--- config.mk ---
export PLATFORM = asap7
export DESIGN_NAME = nios2_fp_sysid_arbiter_flat
export DESIGN_NICKNAME = d
export VERILOG_FILES = /design/src/rtl/nios2_fp_sysid_arb_pkg.sv /design/src/rtl/nios2_fp_sysid_arbiter_if.sv /design/src/rtl/nios2_fp_sysid_rr_arb.sv /design/src/rtl/nios2_fp_sysid_arbiter.sv /design/src/flat_wrapper.sv
export SDC_FILE = /design/constraint.sdc
export NUM_CORES = 1
export LEC_CHECK = 0
export BUFFER_PORTS_ARGS = -buffer_cell BUFx2_ASAP7_75t_R
export CORE_ASPECT_RATIO = 0.9
export CORE_MARGIN = 1.2
export CORE_UTILIZATION = 40
export CORNER = TC
export CTS_BUF_LIST = BUFx16f_ASAP7_75t_R
export CTS_CLUSTER_DIAMETER = 5
export DETAILED_ROUTE_END_ITERATION = 8
export PLACE_DENSITY = 0.68
export SKIP_CTS_REPAIR_TIMING = 1
export SLEW_MARGIN = 25
export SYNTH_ARGS = -nofsm -noshare
export SYNTH_HDL_FRONTEND = slang
export SYNTH_SLANG_ARGS = --single-unit
--- constraint.sdc ---
# times in ps, capacitances in fF
create_clock -name clock -period 500 [get_ports clock]
set_clock_uncertainty 20 [all_clocks]
set_input_delay 50 -clock clock [delete_from_list [all_inputs] [get_ports clock]]
set_output_delay 50 -clock clock [all_outputs]
set_load 1 [all_outputs]
--- src/rtl/nios2_fp_sysid_arb_pkg.sv ---
// Shared types and constants for the two-master sysid read arbiter.
// Holds the FSM state type, data width and default expected sysid words.
package nios2_fp_sysid_arb_pkg;

  localparam int DW = 32;

  localparam logic [DW-1:0] EXP_ID_DEF = 32'd0;
  localparam logic [DW-1:0] EXP_TS_DEF = 32'd1457881118;

  typedef enum logic [1:0] {
    IDLE    = 2'd0,
    CAPTURE = 2'd1,
    RESP    = 2'd2
  } state_t;

endpackage

--- src/rtl/nios2_fp_sysid_arbiter_if.sv ---
// One master read port of the sysid arbiter (Avalon-style pipelined read).
// master: the requester side; slave: the arbiter side.
interface nios2_fp_sysid_arbiter_if;
  import nios2_fp_sysid_arb_pkg::*;

  logic          read;
  logic          address;
  logic          waitrequest;
  logic [DW-1:0] readdata;
  logic          readdatavalid;

  modport master (
    output read,
    output address,
    input  waitrequest,
    input  readdata,
    input  readdatavalid
  );

  modport slave (
    input  read,
    input  address,
    output waitrequest,
    output readdata,
    output readdatavalid
  );

endinterface

--- src/rtl/nios2_fp_sysid_rr_arb.sv ---
// Two-way round-robin grant with a last-grant pointer.
// After reset the pointer favours master 0.
module nios2_fp_sysid_rr_arb (
  input  logic       clock,
  input  logic       reset,
  input  logic [1:0] req,
  input  logic       en,
  output logic       gnt
);

  logic last;

  // choose the requester not granted last time when both ask
  always_comb begin
    gnt = 1'b0;
    case (req)
      2'b11:   gnt = ~last;
      2'b10:   gnt = 1'b1;
      default: gnt = 1'b0;
    endcase
  end

  // remember who won the most recent accept
  always_ff @(posedge clock or posedge reset) begin
    if (reset) begin
      last <= 1'b1;
    end else if (en) begin
      last <= gnt;
    end
  end

endmodule

--- src/rtl/nios2_fp_sysid_arbiter.sv ---
// Arbitrates two read masters onto one combinational sysid slave.
// Define SYSID_ARB_CHECK_EN to compare captured words against EXP_*.
module nios2_fp_sysid_arbiter
  import nios2_fp_sysid_arb_pkg::*;
#(
  parameter logic [DW-1:0] EXP_ID        = EXP_ID_DEF,
  parameter logic [DW-1:0] EXP_TIMESTAMP = EXP_TS_DEF
) (
  input  logic                    clock,
  input  logic                    reset,
  nios2_fp_sysid_arbiter_if.slave m0,
  nios2_fp_sysid_arbiter_if.slave m1,
  output logic                    s_address,
  input  logic [DW-1:0]           s_readdata,
  output logic                    id_mismatch
);

  state_t        state;
  state_t        nxt;
  logic [1:0]    req;
  logic          accept;
  logic          gnt;
  logic          addr_q;
  logic          idx_q;
  logic [DW-1:0] data_q;
  logic          resp;

  assign req    = {m1.read, m0.read};
  assign accept = (state == IDLE) && (|req);
  assign resp   = (state == RESP);

  nios2_fp_sysid_rr_arb u_arb (
    .clock (clock),
    .reset (reset),
    .req   (req),
    .en    (accept),
    .gnt   (gnt)
  );

  assign m0.waitrequest = m0.read & ~(accept & ~gnt);
  assign m1.waitrequest = m1.read & ~(accept & gnt);

  // state register
  always_ff @(posedge clock or posedge reset) begin
    if (reset) begin
      state <= IDLE;
    end else begin
      state <= nxt;
    end
  end

  // next-state: one accept, one capture cycle, one response cycle
  always_comb begin
    nxt = state;
    unique case (state)
      IDLE:    if (accept) nxt = CAPTURE;
      CAPTURE: nxt = RESP;
      RESP:    nxt = IDLE;
      default: nxt = IDLE;
    endcase
  end

  // latch the winner's address and index, then the slave word
  always_ff @(posedge clock or posedge reset) begin
    if (reset) begin
      addr_q <= 1'b0;
      idx_q  <= 1'b0;
      data_q <= '0;
    end else begin
      if (accept) begin
        addr_q <= gnt ? m1.address : m0.address;
        idx_q  <= gnt;
      end
      if (state == CAPTURE) begin
        data_q <= s_readdata;
      end
    end
  end

  assign s_address = (state == CAPTURE) & addr_q;

  assign m0.readdatavalid = resp & ~idx_q;
  assign m1.readdatavalid = resp & idx_q;
  assign m0.readdata = (resp & ~idx_q) ? data_q : '0;
  assign m1.readdata = (resp & idx_q) ? data_q : '0;

`ifdef SYSID_ARB_CHECK_EN
  logic [DW-1:0] exp_word;
  logic          mismatch_q;

  assign exp_word = addr_q ? EXP_TIMESTAMP : EXP_ID;

  // sticky flag: any captured word differing from its expected value
  always_ff @(posedge clock or posedge reset) begin
    if (reset) begin
      mismatch_q <= 1'b0;
    end else if ((state == CAPTURE) && (s_readdata != exp_word)) begin
      mismatch_q <= 1'b1;
    end
  end

  assign id_mismatch = mismatch_q;
`else
  // expected words are only consumed by the optional check
  logic unused_exp;
  assign unused_exp  = ^{EXP_ID, EXP_TIMESTAMP};
  assign id_mismatch = 1'b0;
`endif

endmodule

--- src/flat_wrapper.sv ---
// flat-port wrapper written by rule: the top's interface ports become plain ports
module nios2_fp_sysid_arbiter_flat import nios2_fp_sysid_arb_pkg::*;
#(
  parameter logic [DW-1:0] EXP_ID        = EXP_ID_DEF,
  parameter logic [DW-1:0] EXP_TIMESTAMP = EXP_TS_DEF
)
  (clock, reset, s_address, s_readdata, id_mismatch, m0_read, m0_address, m0_waitrequest, m0_readdata, m0_readdatavalid, m1_read, m1_address, m1_waitrequest, m1_readdata, m1_readdatavalid);
  nios2_fp_sysid_arbiter_if m0_i ();
  nios2_fp_sysid_arbiter_if m1_i ();
  input  logic clock;
  input  logic reset;
  output logic s_address;
  input  logic [DW-1:0] s_readdata;
  output logic id_mismatch;
  input wire logic [$bits(m0_i.read)-1:0] m0_read;
  input wire logic [$bits(m0_i.address)-1:0] m0_address;
  output wire logic [$bits(m0_i.waitrequest)-1:0] m0_waitrequest;
  output wire logic [$bits(m0_i.readdata)-1:0] m0_readdata;
  output wire logic [$bits(m0_i.readdatavalid)-1:0] m0_readdatavalid;
  input wire logic [$bits(m1_i.read)-1:0] m1_read;
  input wire logic [$bits(m1_i.address)-1:0] m1_address;
  output wire logic [$bits(m1_i.waitrequest)-1:0] m1_waitrequest;
  output wire logic [$bits(m1_i.readdata)-1:0] m1_readdata;
  output wire logic [$bits(m1_i.readdatavalid)-1:0] m1_readdatavalid;
  assign m0_i.read = m0_read;
  assign m0_i.address = m0_address;
  assign m0_waitrequest = m0_i.waitrequest;
  assign m0_readdata = m0_i.readdata;
  assign m0_readdatavalid = m0_i.readdatavalid;
  assign m1_i.read = m1_read;
  assign m1_i.address = m1_address;
  assign m1_waitrequest = m1_i.waitrequest;
  assign m1_readdata = m1_i.readdata;
  assign m1_readdatavalid = m1_i.readdatavalid;
  nios2_fp_sysid_arbiter #(.EXP_ID(EXP_ID), .EXP_TIMESTAMP(EXP_TIMESTAMP)) u_core (.clock(clock), .reset(reset), .m0(m0_i), .m1(m1_i), .s_address(s_address), .s_readdata(s_readdata), .id_mismatch(id_mismatch));
endmodule
==> run metrics, run 1 <==
status complete, no violations; Placer Congestion 0.527; share of total power in the clock network 0.165; gr ovfl total 0; Synth Warn # 1; CP Data Arrival Time between 200 and 300 ps; Post-Syn Area 34.7 um2; root buf cell BUFx16f; # rows 32; Global Route Usage Sum 0.0604; WL per Instance 1.62 um; PD cells 14000 nW/um2; total number of vias 2336; Max-slew headroom 0.524; CP required ~430 ps; vias in the first global route 2299; Period Utilization, post-route 0.713; ANT nets after route 0; wl on M2 241 um; setup slack, reg-to-reg approximately 180 ps; Die Area ~140 um2; Setup violations, final 0; synth unique cells 25; M4 wire len 97 um; Seq/Total Area, Yosys 0.404; # H-tree levels 2; Antenna Cells 0; hpwl dp 538 um; vias per cell 5.64; syn_area_per_cell 0.164 um2; Starting DRT DRC Count 35; Setup TNS 0 ps; Reg power frac 0.383; worst skew pair latency 39 ps; clock buffer depth 2; layout cell share with drive strength beyond 1 0.623; Slew Limit Fails 0; drc violations 0; Tmin final 356 ps; maxcap violations 0; I/O pin count 108; post-synth top area cell DFFASRHQNx1; CTS tree built; clk slew on worst S/H paths 10 ps; unrepaired setup endpoints after global routing false; hold path start s_readdata[7]; number of port buffers 106; Critical path origin u_core.state[0]; CP endpoint kind output port; Peak VDD IR 0.00366 V; startpoint types register; Crit Path Max Fanout 17; Total Wirelength 670 um; die span in x 12.2 um; post-synthesis sequential element count 37; M3 Wirelength 274 um; core area 84.4 um2; R2R Path Start u_core.state[1]; Die Ht approximately 11 um; first-pass GRT wire length approximately 1.1 mm; largest net degree at the start of global routing 36; Max Freq roughly 2.8 GHz; Int Power 0.371 mW; DP Cell Count between 400 and 500; Pleak 36.4 nW; Initial Utilization 0.411; Area growth, synth to finish 29.9%; Syn Inst Count approximately 210; kind of critical path reg2out; TritonCTS Sinks 37; fin nets 388; Final Hold Fails 0; Net Sw Frac 0.410; combinational power share 0.451; drt first pass iters 2; # fillers around 460; final non-filler cell total approximately 410; largest cells by area after synthesis DFFASRHQNx1 40%, NOR2x2 24%, OA21x2 10%; HP Class in2reg; Worst Tran Pin Value 152 ps; share of the synthesized area in the top cell type 0.404; total CTS buffers 5; Switch Pwr 0.258 mW
-- worst max-delay path: stages (launching register included) --
cell and delay [ps]:
DFFASRHQNx1 82, INVx4 20, OR3x1 22, BUFx3 57, NOR2x1 23, BUFx2 25
-- routing by layer --
layer / global-route usage / share of wire
M6: 0 / 0
M2: 0.130 / 0.36
M3: 0.100 / 0.41
M4: 0.0401 / 0.14
M7: 0 / 0
M5: 0.0314 / 0.085
-- path summary, 6_finish.rpt --
kind	endpoint	cells past startpoint
setup reg to reg	u_core.data_q[2]	3
min in group asynchronous	u_core.data_q[21]	2
setup / recovery	m1_readdata[17]	5
hold reg to reg	u_core.addr_q	2
hold / removal	u_core.data_q[7]	2
max in group asynchronous	u_core.data_q[6]	3
-- state kept, by name, summed over array words and instances, names as in the netlist --
signal             flops
u_core.state           2
u_core.addr_q          1
u_core.data_q         32
u_core.idx_q           1
u_core.u_arb.last      1
-- cell usage after synthesis --
cell / number
INVx1: 6
NAND2x2: 1
AND2x4: 1
OAI21x1: 2
DFFASRHQNx1: 37
AO32x1: 1
TIELOx1: 1
TIEHIx1: 1
AND2x2: 1
NAND2x1: 33
NOR2x1: 7
INVx3: 2
OR3x1: 2
BUFx3: 3
AO21x1: 2
AND3x1: 2
OA22x2: 1
INVx2: 1
BUFx2: 2
INVx4: 1
OA21x2: 34
AOI21x1: 1
BUFx6f: 4
NOR2x2: 58
BUFx12f: 8
-- metrics by stage --
| step | total power, mW | hold slack (ps) | setup WS, ps | util | cell area, um2 |
|---|---|---|---|---|---|
| after floorplan | 0.499 | 39.0 | 244 | - | 36.3 |
| after global placement | 0.525 | 53.6 | 193 | 0.513 | 43.4 |
| after detailed placement | 0.529 | 53.2 | 190 | 0.513 | 43.4 |
| after CTS | 0.634 | 14.0 | 146 | 0.534 | 45.1 |
| after global routing | 0.654 | 12.8 | 135 | 0.534 | 45.1 |
| final | 0.629 | 14.2 | 144 | 0.534 | 45.1 |
-- area by class of cell --
cell class / count / area, um2 / share of cell area
inverters: 10 / 0.554 / 0.0123
tie cells: 38 / 1.66 / 0.0369
multi-input cells: 146 / 16.9 / 0.376
well taps: 64 / 1.87 / 0.0414
repair buffers: 112 / 8.31 / 0.184
clock inverters: 2 / 0.102 / 0.00226
flip-flops and latches: 37 / 14.0 / 0.311
clock buffers: 5 / 1.60 / 0.0356
-- layout by cell type, fill, tap and decap left out, drive strengths merged --
master,n
TIEHI,37
NAND2,34
OR3,2
NOR2,65
AND2,2
OA21,34
TIELO,1
OA22,1
AO21,2
BUF,117
AOI21,1
AND3,2
OAI21,2
INV,12
AO32,1
DFFASRHQN,37
-- cells by family after synthesis --
group,synth area share
other,0.00252
flip-flops,0.404
AND/OR/NAND/NOR,0.366
AO/OA/AOI/OAI,0.123
buffers and inverters,0.105
-- power by group through the flow --
| stage | Combinational, mW | Sequential, mW | Clock (mW) |
|---|---|---|---|
| after floorplan | 0.266 | 0.233 | 0 |
| after global placement | 0.283 | 0.242 | 0 |
| after detailed placement | 0.287 | 0.242 | 0 |
| after CTS | 0.287 | 0.242 | 0.105 |
| after global routing | 0.301 | 0.245 | 0.108 |
| final | 0.284 | 0.241 | 0.104 |
No activity file was read; power rests on OpenSTA's default activity.
==> inputs of run 2 (changes only) <==
--- a/config.mk
+++ b/config.mk
@@ -13,7 +13,7 @@
 export CTS_BUF_LIST = BUFx16f_ASAP7_75t_R
 export CTS_CLUSTER_DIAMETER = 5
 export DETAILED_ROUTE_END_ITERATION = 8
-export PLACE_DENSITY = 0.68
+export PLACE_DENSITY = 0.71
 export SKIP_CTS_REPAIR_TIMING = 1
 export SLEW_MARGIN = 25
 export SYNTH_ARGS = -nofsm -noshare
==> constraint.sdc (replaced) <==
# times in ps, capacitances in fF
create_clock -name clock -period 290 [get_ports clock]
set_clock_uncertainty 20 [all_clocks]
set_input_delay 29 -clock clock [delete_from_list [all_inputs] [get_ports clock]]
set_output_delay 29 -clock clock [all_outputs]
set_load 1 [all_outputs]
==> run 2 against run 1 <==
The run now ends with setup timing unresolved; total power up 83%; non-clock buffer count up 43; global-route usage up 0.21 points; sequential cell count unchanged; sequential power up 71%; register-to-register slack worse by 140 ps; hold slack worse by 13 ps; largest cell class unchanged; critical path type unchanged; routed wire length up 11%; clock power up 74%; highest routed layer unchanged; die area unchanged; combinational power up 96%; via count up 7.7%.
==> run metrics, run 2 (same netlist as run 1, synthesis figures left out) <==
status finished with violations (was complete, no violations); failing checks setup timing; clock buffer depth 2 (unchanged); total number of vias 2517 (was 2336); Slew Limit Fails 0 (unchanged); # H-tree levels 2 (unchanged); Setup violations, final 13 (was 0); layout cell share with drive strength beyond 1 0.670 (was 0.623); hold_ws 1.30 ps (was 14.2 ps); core area 84.4 um2 (unchanged); Pleak 43.7 nW (was 36.4 nW); post-route cell area 49.6 um2 (was 45.1 um2); Area growth, synth to finish 42.9% (was 29.9%); gr ovfl total 0 (unchanged); Int Power 0.685 mW (was 0.371 mW); Total Wirelength 741 um (was 670 um); total CTS buffers 5 (unchanged); Peak VDD IR 0.00631 V (was 0.00366 V); biggest regs u_core.data_q (32), u_core.state (2) (unchanged); Worst path slowest cell DFFASRHQNx1 (unchanged); combinational power share 0.485 (was 0.451); Net Sw Frac 0.404 (was 0.410); startpoint types register (unchanged); Period Utilization, post-route 1.01; Antenna Cells 0 (unchanged); Worst Tran Pin Value 113 ps (was 152 ps); worst path cell trace INVx4, OR3x2, BUFx6f, NOR2x2, BUFx2 (was INVx4, OR3x1, BUFx3, NOR2x1, BUFx2); WL per Instance 1.62 um (about the same); Final Hold Fails 0 (unchanged); hpwl dp 544 um (was 538 um); setup slack at placement 39.7 ps (was 190 ps); R2R Path End u_core.data_q[13] (was u_core.data_q[2]); Largest register FFs 32 (unchanged); clk slew on worst S/H paths 10 ps (about the same); Switch Pwr 0.465 mW (was 0.258 mW); vias per cell 5.50 (was 5.64); Die Ht 11.2 um (unchanged); Largest stage delay, worst path 68 ps (was 82 ps); maxcap violations 0 (unchanged); Placer Congestion 0.525 (was 0.527); setup slack, reg-to-reg 38 ps (was 177 ps); largest net degree at the start of global routing 38 (was 36); worst skew pair latency 40 ps (was 39 ps); die span in x 12.2 um (unchanged); R2R Path Start u_core.state[0] (was u_core.state[1]); Max Freq 3.43 GHz; first-pass GRT wire length 1.11 mm (was 1.09 mm); CP Data Arrival Time 243 ps (was 286 ps); cell area after placement 43.9 um2 (was 43.4 um2); Initial Utilization 0.411 (unchanged); Hold EP u_core.state[0] (was u_core.data_q[7]); number of port buffers 106 (unchanged); most common cell after layout, fill and taps aside BUFx2 (unchanged); CP required 241 ps (was 430 ps); Die Area 137 um2 (unchanged); Crit Path Max Fanout 8 (was 17); unrepaired setup endpoints after global routing true (was false); root buf cell BUFx16f (unchanged); Worst R2R Path Depth 6 (was 3); Reg power frac 0.358 (was 0.383); Max-slew headroom 0.646 (was 0.524); Global Route Usage Sum 0.0625 (was 0.0604); I/O pin count 108 (unchanged); ANT nets after route 0 (unchanged); most frequent cells in the layout 123 x BUFx2, 60 x NOR2x2, 37 x DFFASRHQNx1, 37 x TIEHIx1, 34 x OA21x2 (was 106 x BUFx2, 58 x NOR2x2, 37 x DFFASRHQNx1, 37 x TIEHIx1, 34 x OA21x2); TritonCTS Sinks 37 (unchanged); CTS tree built (unchanged); CP endpoint kind output port (unchanged); # rows 32 (unchanged); hold path start m0_read (was s_readdata[7]); share of total power in the clock network 0.157 (was 0.165); Top reg by flops u_core.data_q (unchanged); fin nets 431 (was 388); total power 1.15 mW (was 0.629 mW); HP Class in2reg (unchanged); Tmin final 292 ps; kind of critical path reg2out (unchanged); worst hold stages 3 (was 2); vias in the first global route 2303 (was 2299); drc violations 0 (unchanged); Setup TNS -8.59 ps (was 0 ps); Final WS setup -1.85 ps (was 144 ps); Starting DRT DRC Count 27 (was 35); drt first pass iters 2 (unchanged); PD cells 23200 nW/um2 (was 14000 nW/um2)
[run 2: stage by stage]
step / std cells / utilization
after floorplan: 248 / -
after global placement: 410 / 0.519
after detailed placement: 410 / 0.519
after CTS: 418 / 0.540
after global routing: 458 / 0.587
final: 458 / 0.587
[run 2: worst max-delay path by stage]
| stage | startpoint | end | slack (ps) | cells past startpoint |
|---|---|---|---|---|
| global route | u_core.state[0] | m0_readdata[15] | -9 | 5 |
| detailed placement | u_core.state[0] | m1_readdata[8] | 40 | 5 |
| global placement | u_core.state[0] | m0_readdata[31] | 44 | 5 |
| finish | u_core.state[0] | m0_readdata[15] | -2 | 5 |
| floorplan | u_core.state[0] | m1_readdata[0] | 55 | 5 |
| CTS | u_core.state[0] | m1_readdata[3] | -6 | 5 |
[run 2: power by group through the flow]
stage | logic, mW | clock network (mW) | registers, mW
6_report | 0.558 | 0.181 | 0.411
4_1_cts | 0.511 | 0.183 | 0.411
5_1_grt | 0.588 | 0.188 | 0.418
2_1_floorplan | 0.459 | 0 | 0.402
3_5_place_dp | 0.511 | 0 | 0.412
3_3_place_gp | 0.504 | 0 | 0.412
[run 2: cell type report]
type / instances / area [um2]
clock buffer: 5 / 1.60
clock inverter: 3 / 0.131
fill: 431 / 34.9
inverter: 10 / 0.554
multi-input combinational: 146 / 17.1
sequential: 37 / 14.0
tap: 64 / 1.87
tie: 38 / 1.66
timing repair buffer: 155 / 12.6
[run 2: layer usage]
metal	up-vias	global-route usage	wire length, um
M3	157	0.110	332
M1	978	-	-
M5	0	0.0232	40
M6	0	0	0
M2	1333	0.135	281
M7	-	0	0
M4	49	0.0413	87
[run 2: critical path, delay by kind of cell, from the launching register on]
| kind | cells | cell delay (ps) |
|---|---|---|
| buffers and inverters | 3 | 69 |
| flip-flops | 1 | 68 |
| AND/OR/NAND/NOR | 2 | 63 |
==> inputs of run 3 (changes only) <==
--- a/config.mk
+++ b/config.mk
@@ -5,7 +5,6 @@
 export SDC_FILE = /design/constraint.sdc
 export NUM_CORES = 1
 export LEC_CHECK = 0
-export BUFFER_PORTS_ARGS = -buffer_cell BUFx2_ASAP7_75t_R
 export CORE_ASPECT_RATIO = 0.9
 export CORE_MARGIN = 1.2
 export CORE_UTILIZATION = 40
@@ -13,7 +12,7 @@
 export CTS_BUF_LIST = BUFx16f_ASAP7_75t_R
 export CTS_CLUSTER_DIAMETER = 5
 export DETAILED_ROUTE_END_ITERATION = 8
-export PLACE_DENSITY = 0.71
+export DONT_BUFFER_PORTS = 1
 export SKIP_CTS_REPAIR_TIMING = 1
 export SLEW_MARGIN = 25
 export SYNTH_ARGS = -nofsm -noshare
==> constraint.sdc (replaced) <==
# times in ps, capacitances in fF
create_clock -name clock -period 290 [get_ports clock]
set_clock_uncertainty 20 [all_clocks]
set_input_delay 58 -clock clock [delete_from_list [all_inputs] [get_ports clock]]
set_output_delay 58 -clock clock [all_outputs]
set_load 1 [all_outputs]
==> run 3 against run 2 <==
The run still ends with setup timing unresolved; routed wire length decreased by 16%; first-iteration DRC count increased by 7.4%; global-route usage decreased by 0.69 points; sequential power decreased by 1%; cell area decreased by 21%; via count decreased by 23%; highest routed layer unchanged; maximum frequency decreased by 4.0%; cell count decreased by 31%; sequential share of layout area increased by 7.7 points.
==> run metrics, run 3 (same netlist as run 1, synthesis figures left out) <==
status finished with violations (unchanged); failing checks setup timing (unchanged); vias in the first global route 1834 (was 2303); post-layout util 0.461 (was 0.587); Setup violations, final 63 (was 13); root buf cell BUFx16f (unchanged); Switch Pwr 0.434 mW (was 0.465 mW); Tmin final 304 ps (was 292 ps); Critical path origin u_core.state[0] (unchanged); CTS tree built (unchanged); Top reg by flops u_core.data_q (unchanged); Starting DRT DRC Count 29 (was 27); CP Data Arrival Time 226 ps (was 243 ps); gr ovfl total 0 (unchanged); Peak VDD IR 0.00610 V (was 0.00631 V); die span in x 12.2 um (unchanged); Net Sw Frac 0.416 (was 0.404); Largest register FFs 32 (unchanged); worst skew pair latency 39 ps (was 40 ps); drt first pass iters 4 (was 2); # rows 32 (unchanged); Crit Path Max Fanout 17 (was 8); Worst Tran Pin Value 88.0 ps (was 113 ps); biggest regs u_core.data_q (32), u_core.state (2) (unchanged); CP endpoint kind output port (unchanged); Final WS setup -13.9 ps (was -1.85 ps); TritonCTS Sinks 37 (unchanged); Placer Congestion 0.549 (was 0.525); maxcap violations 0 (unchanged); most frequent cells in the layout 59 x NOR2x2, 37 x DFFASRHQNx1, 37 x TIEHIx1 (was 123 x BUFx2, 60 x NOR2x2, 37 x DFFASRHQNx1, 37 x TIEHIx1, 34 x OA21x2); drc violations 0 (unchanged); Slew Limit Fails 0 (unchanged); kind of critical path reg2out (unchanged); Multi-input gate area 17.0 um2 (was 17.1 um2); DP Cell Count 306 (was 410); wl on M2 233 um (was 281 um); Die Ht 11.2 um (unchanged); Worst setup endpoint m1_readdata[17] (was m0_readdata[15]); PD cells 26800 nW/um2 (was 23200 nW/um2); fin nets 291 (was 431); startpoint types register (unchanged); Global Route Usage Sum 0.0556 (was 0.0625); Total Wirelength 624 um (was 741 um); Int Power 0.609 mW (was 0.685 mW); Period Utilization, post-route 1.05 (was 1.01); unrepaired setup endpoints after global routing true (unchanged); hold_ws 0.938 ps (was 1.30 ps); cell area after placement 36.4 um2 (was 43.9 um2); post-route cell area 38.9 um2 (was 49.6 um2); I/O pin count 108 (unchanged); Initial Utilization 0.411 (unchanged); most common cell after layout, fill and taps aside NOR2x2 (was BUFx2); total power 1.04 mW (was 1.15 mW); total CTS buffers 5 (unchanged); Die Area 137 um2 (unchanged); combinational power share 0.438 (was 0.485); CP required 212 ps (was 241 ps); Final Hold Fails 0 (unchanged); final non-filler cell total 317 (was 458); Setup TNS -483 ps (was -8.59 ps); R2R Path End u_core.data_q[19] (was u_core.data_q[13]); total number of vias 1945 (was 2517); share of total power in the clock network 0.172 (was 0.157); WL per Instance 1.97 um (was 1.62 um); first-pass GRT wire length 969 um (was 1.11 mm); Worst R2R Path Depth 6 (unchanged); Antenna Cells 0 (unchanged); HP Class in2async (was in2reg); ANT nets after route 0 (unchanged); setup slack at placement 25.2 ps (was 39.7 ps); hpwl dp 491 um (was 544 um); clock buffer depth 2 (unchanged); # H-tree levels 2 (unchanged); FF+latch area 14.0 um2 (unchanged); layout cell share with drive strength beyond 1 0.486 (was 0.670); vias per cell 6.14 (was 5.50); largest net degree at the start of global routing 24 (was 38); number of port buffers 0 (was 106); setup slack, reg-to-reg 36 ps (was 38 ps); Pleak 29.0 nW (was 43.7 nW); # fillers 414 (was 431); M4 wire len 102 um (was 87 um); Area growth, synth to finish 12.2% (was 42.9%); core area 84.4 um2 (unchanged); clk slew on worst S/H paths 10 ps (about the same); Max-slew headroom 0.725 (was 0.646); R2R Path Start u_core.state[0] (unchanged); M3 Wirelength 242 um (was 332 um); Reg power frac 0.390 (was 0.358); Max Freq 3.29 GHz (was 3.43 GHz)
run 3: changes by cell type in the layout (fill, tap and decap cells not counted), sizes merged:
| cell | previous run | this run |
|---|---|---|
| BUF | 160 | 20 |
| INV | 13 | 12 |
run 3: layer usage:
| metal | GRT usage | part of all wire | vias to the layer above |
|---|---|---|---|
| M1 | - | - | 697 |
| M2 | 0.124 | 0.37 | 1056 |
| M3 | 0.0866 | 0.39 | 144 |
| M4 | 0.0433 | 0.16 | 48 |
| M5 | 0.0241 | 0.074 | 0 |
| M6 | 0 | 0 | 0 |
| M7 | 0 | 0 | - |
run 3: power groups by stage:
| stage | combinational [mW] | clock (mW) | sequential, mW |
|---|---|---|---|
| floorplan | 0.459 | 0 | 0.402 |
| global placement | 0.435 | 0 | 0.409 |
| detailed placement | 0.437 | 0 | 0.409 |
| CTS | 0.438 | 0.182 | 0.407 |
| global route | 0.484 | 0.187 | 0.415 |
| finish | 0.457 | 0.180 | 0.407 |
run 3: worst min-delay path by stage:
stage / from / endpoint / slack [ps] / cells past startpoint
floorplan: m0_read / u_core.state[0] / 47 / 2
global placement: reset / u_core.data_q[0] / 45 / 1
detailed placement: reset / u_core.data_q[0] / 44 / 1
CTS: reset / u_core.data_q[0] / 2 / 1
global route: reset / u_core.data_q[0] / 2 / 1
finish: reset / u_core.data_q[0] / 0.9 / 1
run 3: cell type report:
type                    instances  share of cell area
inverters                      10              0.0142
repair buffers                 15              0.0539
clock buffers                   5              0.0412
clock inverters                 2             0.00262
flip-flops and latches         37               0.360
multi-input cells             146               0.437
tie cells                      38              0.0427
well taps                      64              0.0479
run 3: critical path, cell delays in order, from the launching register on:
cell and delay [ps]:
DFFASRHQNx1 68, INVx4 12, OR3x1 38, BUFx10 35, NOR2x1 21
